File: config.mk
export PLATFORM = asap7
export DESIGN_NAME = reg_file_param_flat
export DESIGN_NICKNAME = d
export VERILOG_FILES = /design/src/rtl/reg_file_pkg.sv /design/src/rtl/reg_file_if.sv /design/src/rtl/reg_file_rd_pipe.sv /design/src/rtl/reg_file_param.sv /design/src/flat_wrapper.sv
export SDC_FILE = /design/constraint.sdc
export NUM_CORES = 1
export LEC_CHECK = 0
export ABC_AREA = 1
export BUFFER_PORTS_ARGS = -buffer_cell BUFx4_ASAP7_75t_R
export CAP_MARGIN = 5
export CORE_AREA = 3 3 19.1 19.3
export CORNER = BC
export DETAILED_ROUTE_END_ITERATION = 7
export DIE_AREA = 0 0 22.1 22.3
export PLACE_DENSITY = 0.72
export SLEW_MARGIN = 20
export SYNTH_ARGS = -nofsm -noshare
export SYNTH_HDL_FRONTEND = slang
export SYNTH_SLANG_ARGS = --single-unit
File: constraint.sdc
# times in ps, capacitances in fF
create_clock -name Clk -period 480 [get_ports Clk]
set_input_delay 96 -clock Clk [delete_from_list [all_inputs] [get_ports Clk]]
set_output_delay 96 -clock Clk [all_outputs]
set_load 5 [all_outputs]
File: src/rtl/reg_file_pkg.sv
// Shared defaults for the parametrised configuration register file: widths,
// UART power-up configuration values and the default reset-value vector builder.
package reg_file_pkg;

  localparam int DATA_W_DEF = 8;
  localparam int ADD_W_DEF  = 4;

  localparam logic [7:0] CFG_UART_DEFAULT = 8'h81;
  localparam logic [7:0] CFG_DIV_DEFAULT  = 8'h20;

  // Wide enough for any practical DEPTH*DATA_W; callers cast down to their size.
  localparam int RST_VALS_MAX_W = 4096;

  function automatic logic [RST_VALS_MAX_W-1:0] default_rst_vals(input int depth, input int data_w);
    logic [RST_VALS_MAX_W-1:0] v;
    logic [7:0]                val;
    v = '0;
    for (int i = 0; i < depth; i++) begin
      val = (i == 2) ? CFG_UART_DEFAULT : (i == 3) ? CFG_DIV_DEFAULT : 8'h00;
      for (int b = 0; b < data_w; b++) begin
        if (b < 8 && (i * data_w + b) < RST_VALS_MAX_W) v[i*data_w+b] = val[b];
      end
    end
    return v;
  endfunction

endpackage

File: src/rtl/reg_file_if.sv
// Controller-side bus of the configuration register file.
interface reg_file_if
  import reg_file_pkg::*;
#(
    parameter int DATA_W = DATA_W_DEF,
    parameter int ADD_W  = ADD_W_DEF
);
    // WrEn/RdEn are single-cycle request strobes with no back-pressure: every
    // strobe is consumed at the edge it is sampled, and a read answers with a
    // one-cycle RdData_Valid pulse a fixed RD_LAT cycles later.
    logic              WrEn;
    logic              RdEn;
    logic [ADD_W-1:0]  Address;
    logic [DATA_W-1:0] WrData;
    logic              Commit;
    logic [DATA_W-1:0] RdData;
    logic              RdData_Valid;
    logic              Err;

    modport master (
        output WrEn, RdEn, Address, WrData, Commit,
        input  RdData, RdData_Valid, Err
    );

    modport slave (
        input  WrEn, RdEn, Address, WrData, Commit,
        output RdData, RdData_Valid, Err
    );

endinterface

File: src/rtl/reg_file_rd_pipe.sv
// Read-return pipeline: carries data/valid/err through RD_LAT (1 or 2) stages;
// the final data register holds its value between valid reads.
module reg_file_rd_pipe #(
    parameter int DATA_W = 8,
    parameter int RD_LAT = 1
) (
    input  logic              Clk,
    input  logic              RST,
    input  logic              in_valid,
    input  logic              in_err,
    input  logic [DATA_W-1:0] in_data,
    output logic              out_valid,
    output logic              out_err,
    output logic [DATA_W-1:0] out_data
);

    logic              s_valid;
    logic              s_err;
    logic [DATA_W-1:0] s_data;

    generate
        if (RD_LAT == 2) begin : g_stage
            always_ff @(posedge Clk or posedge RST) begin
                if (RST) begin
                    s_valid <= 1'b0;
                    s_err   <= 1'b0;
                    s_data  <= '0;
                end else begin
                    s_valid <= in_valid;
                    s_err   <= in_err;
                    s_data  <= in_data;
                end
            end
        end else begin : g_bypass
            assign s_valid = in_valid;
            assign s_err   = in_err;
            assign s_data  = in_data;
        end
    endgenerate

    always_ff @(posedge Clk or posedge RST) begin
        if (RST) begin
            out_valid <= 1'b0;
            out_err   <= 1'b0;
            out_data  <= '0;
        end else begin
            out_valid <= s_valid;
            out_err   <= s_err;
            if (s_valid) out_data <= s_data;
        end
    end

endmodule

File: src/rtl/reg_file_param.sv
// Parametrised UART configuration register file with read-only mask and error pulses.
// Define REG_FILE_SHADOW_EN to drive RegOut from a Commit-updated shadow bank.
module reg_file_param
  import reg_file_pkg::*;
#(
    parameter int                       DATA_W     = DATA_W_DEF,
    parameter int                       ADD_W      = ADD_W_DEF,
    parameter int                       DEPTH      = 16,
    parameter int                       NUM_EXPORT = 4,
    parameter logic [DEPTH*DATA_W-1:0]  RST_VALS   = (DEPTH*DATA_W)'(default_rst_vals(DEPTH, DATA_W)),
    parameter logic [DEPTH-1:0]         RO_MASK    = '0,
    parameter int                       RD_LAT     = 1
) (
    input  logic                         Clk,
    input  logic                         RST,
    reg_file_if.slave                    bus,
    output logic [NUM_EXPORT*DATA_W-1:0] RegOut
);

    logic [DATA_W-1:0] mem [DEPTH];

    logic              addr_ok;
    logic              ro_hit;
    logic              wr_req;
    logic              rd_req;
    logic              both_req;
    logic              wr_ok;
    logic              wr_err;
    logic              rd_err;
    logic              wr_err_q;
    logic              pipe_err;
    logic [DATA_W-1:0] rd_word;

    // Address match by loop so an out-of-range address simply selects nothing.
    always_comb begin
        addr_ok  = 32'(bus.Address) < 32'(DEPTH);
        ro_hit   = 1'b0;
        rd_word  = '0;
        for (int i = 0; i < DEPTH; i++) begin
            if (bus.Address == ADD_W'(i)) begin
                ro_hit  = RO_MASK[i];
                rd_word = mem[i];
            end
        end
        wr_req   = bus.WrEn & ~bus.RdEn;
        rd_req   = bus.RdEn & ~bus.WrEn;
        both_req = bus.WrEn & bus.RdEn;
        wr_ok    = wr_req & addr_ok & ~ro_hit;
        wr_err   = both_req | (wr_req & ~(addr_ok & ~ro_hit));
        rd_err   = rd_req & ~addr_ok;
    end

    always_ff @(posedge Clk or posedge RST) begin
        if (RST) begin
            for (int i = 0; i < DEPTH; i++) mem[i] <= RST_VALS[i*DATA_W +: DATA_W];
            wr_err_q <= 1'b0;
        end else begin
            wr_err_q <= wr_err;
            if (wr_ok) begin
                for (int i = 0; i < DEPTH; i++) begin
                    if (bus.Address == ADD_W'(i)) mem[i] <= bus.WrData;
                end
            end
        end
    end

    reg_file_rd_pipe #(
        .DATA_W (DATA_W),
        .RD_LAT (RD_LAT)
    ) u_rd_pipe (
        .Clk       (Clk),
        .RST       (RST),
        .in_valid  (rd_req),
        .in_err    (rd_err),
        .in_data   (rd_word),
        .out_valid (bus.RdData_Valid),
        .out_err   (pipe_err),
        .out_data  (bus.RdData)
    );

    // Write errors surface one edge after the request, read errors with their
    // Valid; with RD_LAT=2 the two can coincide and are merged.
    assign bus.Err = wr_err_q | pipe_err;

`ifdef REG_FILE_SHADOW_EN
    logic [DATA_W-1:0] shadow [NUM_EXPORT];

    // Non-blocking copy captures mem as it was before this edge's write.
    always_ff @(posedge Clk or posedge RST) begin
        if (RST) begin
            for (int i = 0; i < NUM_EXPORT; i++) shadow[i] <= RST_VALS[i*DATA_W +: DATA_W];
        end else if (bus.Commit) begin
            for (int i = 0; i < NUM_EXPORT; i++) shadow[i] <= mem[i];
        end
    end

    for (genvar g = 0; g < NUM_EXPORT; g++) begin : g_export
        assign RegOut[g*DATA_W +: DATA_W] = shadow[g];
    end
`else
    logic unused_commit;
    assign unused_commit = bus.Commit;

    for (genvar g = 0; g < NUM_EXPORT; g++) begin : g_export
        assign RegOut[g*DATA_W +: DATA_W] = mem[g];
    end
`endif

endmodule

File: src/flat_wrapper.sv
// flat-port wrapper written by rule: the top's interface ports become plain ports
module reg_file_param_flat import reg_file_pkg::*;
#(
    parameter int                       DATA_W     = DATA_W_DEF,
    parameter int                       ADD_W      = ADD_W_DEF,
    parameter int                       DEPTH      = 16,
    parameter int                       NUM_EXPORT = 4,
    parameter logic [DEPTH*DATA_W-1:0]  RST_VALS   = (DEPTH*DATA_W)'(default_rst_vals(DEPTH, DATA_W)),
    parameter logic [DEPTH-1:0]         RO_MASK    = '0,
    parameter int                       RD_LAT     = 1
)
  (Clk, RST, RegOut, bus_WrEn, bus_RdEn, bus_Address, bus_WrData, bus_Commit, bus_RdData, bus_RdData_Valid, bus_Err);
  reg_file_if #(.DATA_W(DATA_W), .ADD_W(ADD_W)) bus_i ();
  input  logic Clk;
  input  logic RST;
  output logic [NUM_EXPORT*DATA_W-1:0] RegOut;
  input wire logic [$bits(bus_i.WrEn)-1:0] bus_WrEn;
  input wire logic [$bits(bus_i.RdEn)-1:0] bus_RdEn;
  input wire logic [$bits(bus_i.Address)-1:0] bus_Address;
  input wire logic [$bits(bus_i.WrData)-1:0] bus_WrData;
  input wire logic [$bits(bus_i.Commit)-1:0] bus_Commit;
  output wire logic [$bits(bus_i.RdData)-1:0] bus_RdData;
  output wire logic [$bits(bus_i.RdData_Valid)-1:0] bus_RdData_Valid;
  output wire logic [$bits(bus_i.Err)-1:0] bus_Err;
  assign bus_i.WrEn = bus_WrEn;
  assign bus_i.RdEn = bus_RdEn;
  assign bus_i.Address = bus_Address;
  assign bus_i.WrData = bus_WrData;
  assign bus_i.Commit = bus_Commit;
  assign bus_RdData = bus_i.RdData;
  assign bus_RdData_Valid = bus_i.RdData_Valid;
  assign bus_Err = bus_i.Err;
  reg_file_param #(.DATA_W(DATA_W), .ADD_W(ADD_W), .DEPTH(DEPTH), .NUM_EXPORT(NUM_EXPORT), .RST_VALS(RST_VALS), .RO_MASK(RO_MASK), .RD_LAT(RD_LAT)) u_core (.Clk(Clk), .RST(RST), .bus(bus_i), .RegOut(RegOut));
endmodule
# Word level (Yosys, flattened, before mapping)
# Index checks and enable logic that the tools add are counted.
# totals
register_bits	138
wordCells	72
# op_classes
n_bitwise	5
n_eq_ne	15
reduce_logical	17
mux	16
# op_table
operator	n
8-bit 2-to-1 mux	16
4-bit equality test, second input constant	8
2-bit AND reduction	16
4-bit by 3-bit equality test with 1-bit output, second input constant	4
4-bit by 2-bit equality test with 1-bit output, second input constant	2
4-bit by 1-bit equality test with 1-bit output, second input constant	1
4-bit zero test	1
1-bit AND	3
1-bit inverter	2

# Logic depth before layout (Yosys ltp)
# Gate-level depths: netlist (run 1).
# logic_depth
word_depth	17
mapped_depth	12

# Cells and area by module
# Synthesis (run 1) repeated with hierarchy kept, for this count alone.
# unflattened
hier_cells	788
hier_area_um2	111.231
# by_module_without_submodules
module	cells_each	n_inst	seq_area_each_um2	area_each_um2
reg_file_param	748	1	48.901	104.757
reg_file_rd_pipe	40	1	3.791	6.474

# Least setup slack after synthesis (run 1)
# Ideal clock, no wire load.
# synth_timing
kind	input to register
startpoint	input port bus_Address[3]
endpoint	register u_core.mem[72] in the netlist's numbering
required_ps	465.4
setup_ps	14.6
cell_stages	7
arrival_ps	238.8
path_buffers	2
slack_ps	226.5
path_cell_list	BUFx4f NOR2x2 NAND2x2 INVx6 NAND2x2 BUFx6f OA21x2
# synth_via
elab_chain_len	2
# synth_rtl
element	line_no	source
start: declaration	flat_wrapper.sv:19	input wire logic [$bits(bus_i.Address)-1:0] bus_Address;
4-bit by 3-bit equality test with 1-bit output	reg_file_param.sv:61	if (bus.Address == ADD_W'(i)) mem[i] <= bus.WrData;
2-bit AND reduction (no source line)	-	
end signal: indexed assignment	reg_file_param.sv:61	
end: declaration	reg_file_param.sv:20	logic [DATA_W-1:0] mem [DEPTH];
# Every way passes these cells.
# A chain may end at the register's enable or synchronous reset.

# Final worst setup path (run 1)
# layout_timing
startpoint	input port bus_Address[0]
endpoint	register u_core.u_rd_pipe.out_data[2]
# layout_via
elab_chain_len	17
# layout_rtl
element	line_no	source
4-bit zero test	reg_file_param.sv:40	if (bus.Address == ADD_W'(i)) begin
8-bit 2-to-1 mux (15 in a row)	reg_file_param.sv:40	
8-bit 2-to-1 mux (*)	reg_file_param.sv:40	
end signal: assignment	reg_file_rd_pipe.sv:49	if (s_valid) out_data <= s_data;
end: declaration	reg_file_rd_pipe.sv:14	output logic [DATA_W-1:0] out_data
# Mark *: on every way between the ends. The rest lies on a longest branch, timed or not.

==> out/qor.yml, run 1 <==
floorplan:
  core_um2: 255
  die_y_um: 22.3
  start_util_pct: 44.9
  ios: 59
  die_area_um2: 493
  row_count: 59
  fp.dieW_um: 22.1
routing:
  wl_um: 2410
  vias_per_cell: 6.53
  num_vias: 7279
  dr.pass1.iters: 4
  first_iter_violations: 223
  wl_m3_um: 1180
  drc: 0
  wl_m4_um: 267
  wl_per_cell_um: 2.17
  m2_length_um: 886
  antenna_left: 0
clock_network:
  clockRootBuffer: "BUFx4"
  hold_buffers: 0
  cts.repair.resized: 0
  clockBufferDepth: 2
  htreeDepth: 4
  tritoncts: "built"
  clkLatencyLatePin_ps: 62
  cts_buffers: 17
  cts_setup_buffers: 0
  clk_pin_slew_worst_paths_ps: 11
  clock_sinks: 138
timing:
  tns_ps: 0
  skew_ps: 3.74
  slew_violations: 0
  rsz0062_at_grt: "no"
  setup_viol: 0
  min_period_ps: 278
  tightest_slew_ps: 178
  relSlewSlack_pct: 44.3
  hold_violations: 0
  fin_crit_sh_pct: 58.0
  max_freq_mhz: 3590
grt:
  grt_pass1_wl_um: 3650
  gr-usage-all-layers_pct: 5.89
  grt_max_degree: 68
  grt_pass1_vias: 6406
  gr-total-overflow: 0
logic_synthesis:
  synth_xor_area_share_pct: 0
  synth_compound_area_share_pct: 17.2
  yosysSeqAreaShare_pct: 45.6
  synth_fa_ha_area_share_pct: 0
  yosysWarnings: 1
  yosys.area_share.simple_pct: 27.2
  syn_inst: 838
  avgSynthCellArea_um2: 0.137
  ys_ff_latch: 138
  synthDistinctLibCells: 24
  synth_comb_area_leader: "simple AND/OR/NAND/NOR gates"
  syn_area_um2: 115
worst_setup_path:
  cp_max_fo: 12
  crit_arrival_ps: 322
  crit_path_cell_trace: "BUFx4, INVx1, NOR2x1, AND3x1, INVx1, OA21x2, AOI21x1, OAI21x1, AOI21x1"
  reg2reg_from: "u_core.RegOut[2]"
  r2r_end: "u_core.u_rd_pipe.out_data[2]"
  cpMaxStageDelayCell: "AND3x1"
  regToRegSetupSlack_ps: 317
  cp-end-kind: "flop"
  crit_type: "in -> reg"
  cpPeakStageDelay_ps: 56
  worstPathRequired_ps: 523
  cp-start-kind: "input pin"
  reg2reg_depth: 9
min_path:
  min_path_cells: 2
  min-delay-start: "u_core.mem[45]"
  min_to: "u_core.mem[45]"
  hold_class: "reg -> reg"
cells_and_area:
  fin_nets: 1001
  num_antenna_cells: 0
  multiInputGateArea_um2: 51.0
  stdcell_area_um2: 130
  fill_cells: 1316
  regArea_um2: 52.3
  syn_to_final_growth_pct: 13.3
  layout-drive-gt1-share_pct: 19.4
  final_cells: 1115
pwr:
  p_per_area_nw_per_um2: 10200
  leakage_nw: 63.0
  p_total_mw: 1.32
  peakVddDrop_mv: 3.67
run:
  cap_violations: 0
placed_design:
  place_inst: 1083
  hpwl_um: 1690
  port_buffers: 57
  place_area_um2: 124
  globalplace.congestion: 0.561
status:
  outcome: "complete, no violations"
## final cells by class
class                   instances  share of cell area (%)
repair buffers                 60                    4.72
flip-flops and latches        138                    40.2
multi-input cells             507                    39.2
inverters                     122                    4.21
tie cells                     138                    4.64
clock inverters                 3                   0.179
clock buffers                  29                    4.15
well taps                     118                    2.65
## per-stage QoR
stage / util [%] / hold slack [ps] / setup WS, ps
global placement: 48.7 / 47.1 / 142
finish: 50.9 / 47.7 / 202
detailed placement: 48.7 / 47.2 / 142
floorplan: - / 45.8 / 22.9
CTS: 50.9 / 47.7 / 202
global route: 50.9 / 47.6 / 197
## metal layers
layer / vias to the layer above / part of all wire (%) / global-route usage (%)
M6: 0 / 0 / 0
M3: 398 / 49 / 11.4
M4: 58 / 11 / 2.29
M2: 4073 / 37 / 13.4
M7: - / 0 / 0
M5: 0 / 3.4 / 1.64
M1: 2750 / - / -
## cell families after synthesis
kind of cell / Yosys count
AO/OA/AOI/OAI: 200
buffers and inverters: 192
flip-flops: 138
other: 1
AND/OR/NAND/NOR: 307
## worst max-delay path, delay by kind of cell
kind            cells  cell delay [ps]
simple gates        2              111
buf+inv             3               60
compound gates      4               52
## where the power goes
group | leakage (nW) | switching [mW] | internal, mW | total (mW)
logic | 42.0 | 0.199 | 0.138 | 0.337
clock network | 5.18 | 0.171 | 0.309 | 0.480
registers | 15.9 | 0.0374 | 0.466 | 0.504
total | 63.0 | 0.407 | 0.914 | 1.32
## state kept, by name, indices dropped and copies added (netlist names)
| register | cells |
|---|---|
| u_core.RegOut | 32 |
| u_core.mem | 96 |
| u_core.u_rd_pipe.out_data | 8 |
| u_core.u_rd_pipe.out_valid | 1 |
| u_core.wr_err_q | 1 |
## worst max path at each step
stage / from / end / slack (ps) / cells after the start
after detailed placement: bus_Address[0] / u_core.u_rd_pipe.out_data[2] / 142 / 9
after CTS: bus_Address[0] / u_core.u_rd_pipe.out_data[2] / 202 / 9
after global routing: bus_Address[0] / u_core.u_rd_pipe.out_data[0] / 197 / 9
after floorplan: RST / u_core.RegOut[16] / 23 / 1
after global placement: bus_Address[0] / u_core.u_rd_pipe.out_data[2] / 142 / 9
final: bus_Address[0] / u_core.u_rd_pipe.out_data[2] / 202 / 9
## synthesized netlist by cell type, drive strengths merged
cell,count,area (µm²)
DFFASRHQN,138,52.3
NOR2,127,11.3
INV,122,5.44
NAND2,109,10.4
AO21,97,8.49
BUF,70,5.98
OA21,59,6.02
NAND3,35,6.01
AOI21,24,2.80
AND2,16,1.57
AND3,16,1.40
OAI21,16,1.87
AND5,4,0.467
AOI22,4,0.583
TIEHI,1,0.0437
## cell usage in the layout, fill, tap and decap left out
cell type	netlist	final
INVx6	1	1
INVx2	2	2
INVx4	0	1
AND2x4	3	3
NAND3x1	32	32
BUFx4	0	58
OA21x2	59	59
NAND2x1	94	94
BUFx12	0	4
INVx1	119	118
AND2x2	13	13
BUFx2	44	3
DFFASRHQNx1	138	138
AOI21x1	24	24
AND3x1	16	16
BUFx3	16	2
BUFx6f	7	1
TIEHIx1	1	138
NOR2x1	123	123
BUFx10	0	16
BUFx8	0	5
AND5x1	4	4
NAND3x2	3	3
NOR2x2	4	4
AO21x1	97	97
AOI22x1	4	4
OAI21x1	16	16
INVx3	0	3
NAND2x2	15	15
Power figures use the tool's default switching activity.
==> run 2, diff against run 1 <==
--- a/config.mk
+++ b/config.mk
@@ -5,14 +5,14 @@
 export SDC_FILE = /design/constraint.sdc
 export NUM_CORES = 1
 export LEC_CHECK = 0
-export ABC_AREA = 1
+export ABC_AREA = 0
 export BUFFER_PORTS_ARGS = -buffer_cell BUFx4_ASAP7_75t_R
 export CAP_MARGIN = 5
-export CORE_AREA = 3 3 19.1 19.3
+export CORE_AREA = 3 3 18.8 19
 export CORNER = BC
 export DETAILED_ROUTE_END_ITERATION = 7
-export DIE_AREA = 0 0 22.1 22.3
-export PLACE_DENSITY = 0.72
+export DIE_AREA = 0 0 21.8 22
+export PLACE_DENSITY = 0.74
 export SLEW_MARGIN = 20
 export SYNTH_ARGS = -nofsm -noshare
 export SYNTH_HDL_FRONTEND = slang
==> constraint.sdc (replaced) <==
# times in ps, capacitances in fF
create_clock -name Clk -period 234 [get_ports Clk]
set_input_delay 46.8 -clock Clk [delete_from_list [all_inputs] [get_ports Clk]]
set_output_delay 46.8 -clock Clk [all_outputs]
set_load 5 [all_outputs]
==> run 2 against run 1 <==
Compared with the run above:
- sequential cell count stayed put
- combinational power grew 130%
- worst hold slack got worse by 45 ps
- power rose by 120%
- die area decreased by 2.7%
- core utilization increased by 1.2 points
- register-to-register slack lost 280 ps
- sequential share of layout area up 0.43 points
- critical path depth fell by 7
- design area is 1.1% lower
- sequential power increased by 140%
- clock power rose by 88%
- critical path type is now reg -> out
- largest cell class unchanged
==> out/qor.yml, run 2 <==
pwr:
  peakVddDrop_mv: 8.99  # +140%
  p_total_mw: 2.87  # +120%
  leakage_nw: 72.8  # +16%
  p_per_area_nw_per_um2: 22300  # +120%
worst_setup_path:
  r2r_end: "u_core.u_rd_pipe.out_data[0]"
  crit_type: "reg -> out"
  reg2reg_depth: 6  # -3
  cp-endpoint: "RegOut[29]"
  reg2reg_from: "u_core.RegOut[8]"
  worstPathRequired_ps: 187  # -336 ps
  regToRegSetupSlack_ps: 39  # -278 ps
  cpPeakStageDelay_ps: 54  # -2 ps
  cp-start-kind: "flop"
  cpMaxStageDelayCell: "DFFASRHQNx1"
  crit_start: "u_core.RegOut[29]"
  cp_max_fo: 3  # -9
  crit_arrival_ps: 151  # -170 ps
  crit_path_cell_trace: "INVx1, BUFx4"
  cp-end-kind: "output pin"
timing:
  relSlewSlack_pct: 54.1  # +9.8 points
  hold_violations: 0  # unchanged
  setup_viol: 0  # unchanged
  rsz0062_at_grt: "no"
  min_period_ps: 198
  fin_crit_sh_pct: 84.7
  hold_ws_ps: 3.12  # -44.6 ps
  tns_ps: 0  # unchanged
  tightest_slew_ps: 147  # -31.5 ps
  setup_slack_ps: 35.8  # -166 ps
  slew_violations: 0  # unchanged
  skew_ps: 3.31  # -0.437 ps
  max_freq_mhz: 5050
clock_network:
  tritoncts: "built"
  htreeDepth: 4  # unchanged
  clock_sinks: 138  # unchanged
  cts.repair.resized: 0  # unchanged
  clk_pin_slew_worst_paths_ps: 12  # about the same
  clkLatencyLatePin_ps: 63  # about the same
  clockBufferDepth: 2  # unchanged
  clockRootBuffer: "BUFx4"
  cts_buffers: 17  # unchanged
grt:
  grt_pass1_vias: 6705  # +4.7%
  gr-usage-all-layers_pct: 6.34  # +0.45 points
  gr-total-overflow: 0  # unchanged
  grt_max_degree: 45  # -34%
  grt_pass1_wl_um: 3840  # +5.2%
routing:
  dr.pass1.iters: 4  # unchanged
  wl_per_cell_um: 2.41  # +11%
  drc: 0  # unchanged
  antenna_left: 0  # unchanged
  wl_um: 2550  # +5.6%
  first_iter_violations: 171  # -23%
  vias_per_cell: 7.17  # +9.8%
  num_vias: 7586  # +4.2%
floorplan:
  die_y_um: 22  # -1.3%
  start_util_pct: 44.6  # -0.33 points
  core_um2: 247  # -3.3%
  fp.dieW_um: 21.8  # -1.4%
  ios: 59  # unchanged
  die_area_um2: 480  # -2.7%
  row_count: 58  # -1.7%
logic_synthesis:
  syn_area_um2: 110  # -4.1%
  async_flop_share_pct: 100  # unchanged
  syn_inst: 754  # -10%
  ys_ff_latch: 138  # unchanged
  avgSynthCellArea_um2: 0.146  # +6.6%
  synth.most_common_cell: "OA21x2"
  synth_area_leaders: "DFFASRHQNx1, OA21x2, NAND2x1"
  yosysWarnings: 1  # unchanged
  synthDistinctLibCells: 37  # +54%
  synth_top_cell_by_area: "DFFASRHQNx1"
  synthFlopType: "DFFASRHQNx1"
  yosysSeqAreaShare_pct: 47.5  # +1.9 points
  synth_commonest_cells: "OA21x2, DFFASRHQNx1, NAND2x1"
  synth_top_area_share_pct: 47.5  # +1.9 points
cells_and_area:
  top_register: "u_core.mem"
  layout-drive-gt1-share_pct: 39.3  # +20 points
  stdcell_area_um2: 129  # -1.1%
  syn_to_final_growth_pct: 16.8
  final_cell_mix: "OA21x2, DFFASRHQNx1, TIEHIx1"
  post-route-util_pct: 52.1  # +1.2 points
  final_common_cell: "OA21x2"
  fin_nets: 946  # -5.5%
  num_antenna_cells: 0  # unchanged
  largest_register_ffs: 96  # unchanged
  final_cells: 1058  # -5.1%
placed_design:
  hpwl_um: 1830  # +8.3%
  dp_slack_ps: 3.55  # -138 ps
  place_inst: 1024  # -5.4%
  globalplace.congestion: 0.553  # -1.5%
  place_area_um2: 123  # -0.79%
  port_buffers: 57  # unchanged
status:
  outcome: "complete, no violations"
run:
  cap_violations: 0  # unchanged
min_path:
  hold_class: "in -> reg"
==> run 2: cell types whose count changed after synthesis, sizes merged, moves of 33 or more <==
cell / before / now
OA21: 59 / 149
NAND3: 35 / 0
INV: 122 / 50
NAND2: 109 / 142
NOR2: 127 / 11
AO21: 97 / 25
==> run 2: routing by layer <==
metal / track usage (%) / wire, µm / vias up
M3: 11.8 / 1200 / 480
M1: - / - / 2718
M5: 1.52 / 59 / 0
M6: 0 / 0 / 0
M4: 3.15 / 352 / 46
M7: 0 / 0 / -
M2: 14.6 / 940 / 4342
==> run 2: worst min path at each step <==
stage / to / depth (start not counted) / from
6_report: u_core.wr_err_q / 2 / bus_RdEn
3_3_place_gp: u_core.u_rd_pipe.out_data[0] / 1 / u_core.u_rd_pipe.out_data[0]
5_1_grt: u_core.wr_err_q / 2 / bus_RdEn
3_5_place_dp: u_core.u_rd_pipe.out_data[0] / 1 / u_core.u_rd_pipe.out_data[0]
4_1_cts: u_core.wr_err_q / 2 / bus_WrEn
2_1_floorplan: u_core.u_rd_pipe.out_data[0] / 1 / u_core.u_rd_pipe.out_data[0]
==> run 2: kinds of logic (layout without fill, tap and decap cells) <==
logic type      after synthesis  in the layout  share of synthesized area [%]
compound gates              245            245                           25.1
simple gates                228            228                           18.6
flops                       138            138                           47.5
buf+inv                     142            193                           8.75
other cells                   1            138                         0.0397
==> run 2: what timing repair did <==
item / in CTS / in global routing
hold buffers: 0 / 2
setup endpoints to repair: 0 / 0
setup buffers: 0 / 0
endpoints found under the hold margin: 0 / 2
==> run 2: layout make-up <==
cell class	instances	area, µm²
Multi-Input combinational cell	473	48.1
Timing Repair Buffer	111	11.4
Tap cell	116	3.38
Inverter	50	2.32
Sequential cell	138	52.3
Tie cell	138	6.04
Clock inverter	10	0.773
Fill cell	1251	118
Clock buffer	22	4.30
==> run 2: power by group <==
group          switching, mW  total [mW]  leakage, nW  internal, mW
clock network          0.372       0.902         4.58         0.530
registers              0.152        1.21         17.4          1.06
logic                  0.352       0.762         50.9         0.411
total                  0.875        2.87         72.8          2.00
==> run 2: worst max-delay path: cells and delay by family, from the launching register on <==
kind / cells / cell delay, ps
flip-flops: 1 / 54
buffers and inverters: 2 / 34
==> run 3, diff against run 2 <==
==> constraint.sdc (replaced) <==
# times in ps, capacitances in fF
create_clock -name Clk -period 160 [get_ports Clk]
set_input_delay 32 -clock Clk [delete_from_list [all_inputs] [get_ports Clk]]
set_output_delay 32 -clock Clk [all_outputs]
set_load 5 [all_outputs]
==> run 3 against run 2 <==
Compared with the run above:
- the flow now finishes with violations (negative setup slack)
- register-to-register slack got worse by 63 ps
- worst hold slack improved by 1.6 ps
- sequential share of layout area decreased by 4.4 points
- core utilization increased by 6.3 points
- sequential cell count unchanged
- critical path depth increased by 1
- via count increased by 10%
- non-clock buffer count increased by 134
- largest cell class unchanged
- largest power group unchanged
==> out/qor.yml, run 3 (synthesis results as in run 2) <==
status:
  outcome: "finished with violations"
  violations: "negative setup slack"
floorplan:
  fp.dieW_um: 21.8  # unchanged
  start_util_pct: 44.6  # unchanged
  ios: 59  # unchanged
  row_count: 58  # unchanged
  die_area_um2: 480  # unchanged
  core_um2: 247  # unchanged
  die_y_um: 22  # unchanged
timing:
  relSlewSlack_pct: 75.8  # +22 points
  max_freq_mhz: 5450
  hold_violations: 0  # unchanged
  slew_violations: 0  # unchanged
  setup_slack_ps: -23.6  # -59.5 ps
  fin_crit_sh_pct: 115
  tightest_slew_ps: 77.5  # -69.3 ps
  min_period_ps: 184
  rsz0062_at_grt: "yes"
  skew_ps: 10.3  # +6.97 ps
  tns_ps: -663  # -663 ps
  setup_viol: 49  # +49
cells_and_area:
  syn_to_final_growth_pct: 30.9
  fill_cells: 1197  # -4.3%
  regArea_um2: 52.3  # unchanged
  layout-drive-gt1-share_pct: 50.0  # +11 points
  final_cell_mix: "OA21x2, BUFx3, DFFASRHQNx1, TIEHIx1, NAND2x1"
  num_antenna_cells: 0  # unchanged
  fin_nets: 1080  # +14%
  post-route-util_pct: 58.3  # +6.3 points
  final_common_cell: "OA21x2"
  final_cells: 1192  # +13%
  largest_register_ffs: 96  # unchanged
  multiInputGateArea_um2: 48.8  # +1.5%
  stdcell_area_um2: 144  # +12%
  top_register: "u_core.mem"
routing:
  top_layer: "M5"
  m2_length_um: 985  # +4.8%
  wl_m4_um: 373  # +6.0%
  dr.pass1.iters: 4  # unchanged
  vias_per_cell: 7.01  # -2.2%
  drc: 0  # unchanged
  wl_um: 2840  # +11%
  wl_per_cell_um: 2.38  # -1.1%
  num_vias: 8358  # +10%
  antenna_left: 0  # unchanged
  wl_m3_um: 1450  # +21%
  first_iter_violations: 240  # +40%
worst_setup_path:
  cp_max_fo: 2  # -1
  reg2reg_depth: 7  # +1
  reg2reg_from: "u_core.RegOut[22]"
  regToRegSetupSlack_ps: -24  # -63 ps
  cp-end-kind: "output pin"
  worstPathRequired_ps: 128  # -59 ps
  crit_type: "reg -> out"
  cp-start-kind: "flop"
  crit_arrival_ps: 152  # about the same
  r2r_end: "u_core.u_rd_pipe.out_data[6]"
min_path:
  min-delay-start: "bus_WrData[7]"
  min_path_cells: 2  # unchanged
  hold_class: "in -> reg"
  min_to: "u_core.mem[55]"
clock_network:
  cts_buffers: 17  # unchanged
  htreeDepth: 4  # unchanged
  clock_sinks: 138  # unchanged
  clockRootBuffer: "BUFx4"
  clockBufferDepth: 2  # unchanged
  tritoncts: "built"
  clkLatencyLatePin_ps: 68  # +5 ps
  clk_pin_slew_worst_paths_ps: 12  # about the same
placed_design:
  globalplace.congestion: 0.577  # +4.3%
  place_inst: 1082  # +5.7%
  dp_slack_ps: -48.4  # -51.9 ps
  hpwl_um: 2010  # +10%
  port_buffers: 57  # unchanged
  place_area_um2: 130  # +5.4%
pwr:
  peakVddDrop_mv: 15.4  # +71%
  p_switching_mw: 1.40  # +60%
  power_frac_comb_pct: 33.2  # +6.7 points
  clockPowerShare_pct: 28.9  # -2.5 points
  seqPwrFrac_pct: 37.9  # -4.2 points
  leakage_nw: 89.5  # +23%
  p_per_area_nw_per_um2: 32200  # +44%
  p_sw_share_pct: 30.2  # -0.22 points
  p_int_mw: 3.23  # +62%
grt:
  gr-total-overflow: 0  # unchanged
  grt_pass1_wl_um: 4250  # +11%
  grt_pass1_vias: 7314  # +9.1%
  gr-usage-all-layers_pct: 7.05  # +0.71 points
  grt_max_degree: 29  # -36%
run:
  cap_violations: 0  # unchanged
run 3: changes by cell type in the layout (fill, tap and decap cells not counted), moves of 7 or more:
cell,change
INVx1,-26
BUFx3,+109
BUFx4,-42
INVx2,+25
BUFx2,+12
NAND2x1,-7
NAND2x2,+7
BUFx6f,+56
run 3: worst max-delay path, stage by stage, from the launching register on:
cell and delay, ps:
DFFASRHQNx1 46, BUFx3 19, INVx2 6, BUFx6f 13
run 3: timing repair:
action	CTS	global route
setup buffers	54	14
endpoints found under the hold margin	22	37
gates resized for setup	110	1
gates cloned	0	0
pin swaps	13	6
hold buffers	6	7
endpoints found under the setup margin	49	50
run 3: metrics by stage:
step                      hold WS [ps]  total power, mW
after floorplan                   33.5             2.72
after global placement            41.1             3.02
after detailed placement          40.7             3.03
after CTS                        0.532             4.59
after global routing              1.49             4.75
final                             4.69             4.63
run 3: worst max-delay path by stage:
stage	cells after the start	slack (ps)	to	from
after global placement	7	-45	u_core.u_rd_pipe.out_data[6]	bus_Address[3]
after detailed placement	7	-48	u_core.u_rd_pipe.out_data[6]	bus_Address[3]
after CTS	3	-22	RegOut[25]	u_core.RegOut[25]
after floorplan	7	-30	u_core.u_rd_pipe.out_data[1]	bus_Address[1]
final	3	-24	RegOut[25]	u_core.RegOut[25]
after global routing	3	-29	RegOut[25]	u_core.RegOut[25]
run 3: area by class of cell:
| cell class | instances | area share, % |
|---|---|---|
| inverters | 50 | 1.94 |
| well taps | 116 | 2.35 |
| multi-input cells | 473 | 33.9 |
| clock inverters | 9 | 0.496 |
| repair buffers | 245 | 17.8 |
| clock buffers | 23 | 3.08 |
| tie cells | 138 | 4.19 |
| flip-flops and latches | 138 | 36.3 |
run 3: power groups by stage:
| stage | Combinational (mW) | Clock [mW] | Sequential [mW] |
|---|---|---|---|
| floorplan | 0.953 | 0 | 1.76 |
| global placement | 1.23 | 0 | 1.79 |
| detailed placement | 1.24 | 0 | 1.79 |
| CTS | 1.49 | 1.34 | 1.75 |
| global route | 1.60 | 1.39 | 1.76 |
| finish | 1.54 | 1.34 | 1.75 |
run 3: metal layers:
metal | track usage (%) | vias to the layer above
M6 | 0 | 0
M4 | 3.17 | 38
M5 | 1.20 | 0
M3 | 14.5 | 566
M1 | - | 2986
M7 | 0 | -
M2 | 15.4 | 4768
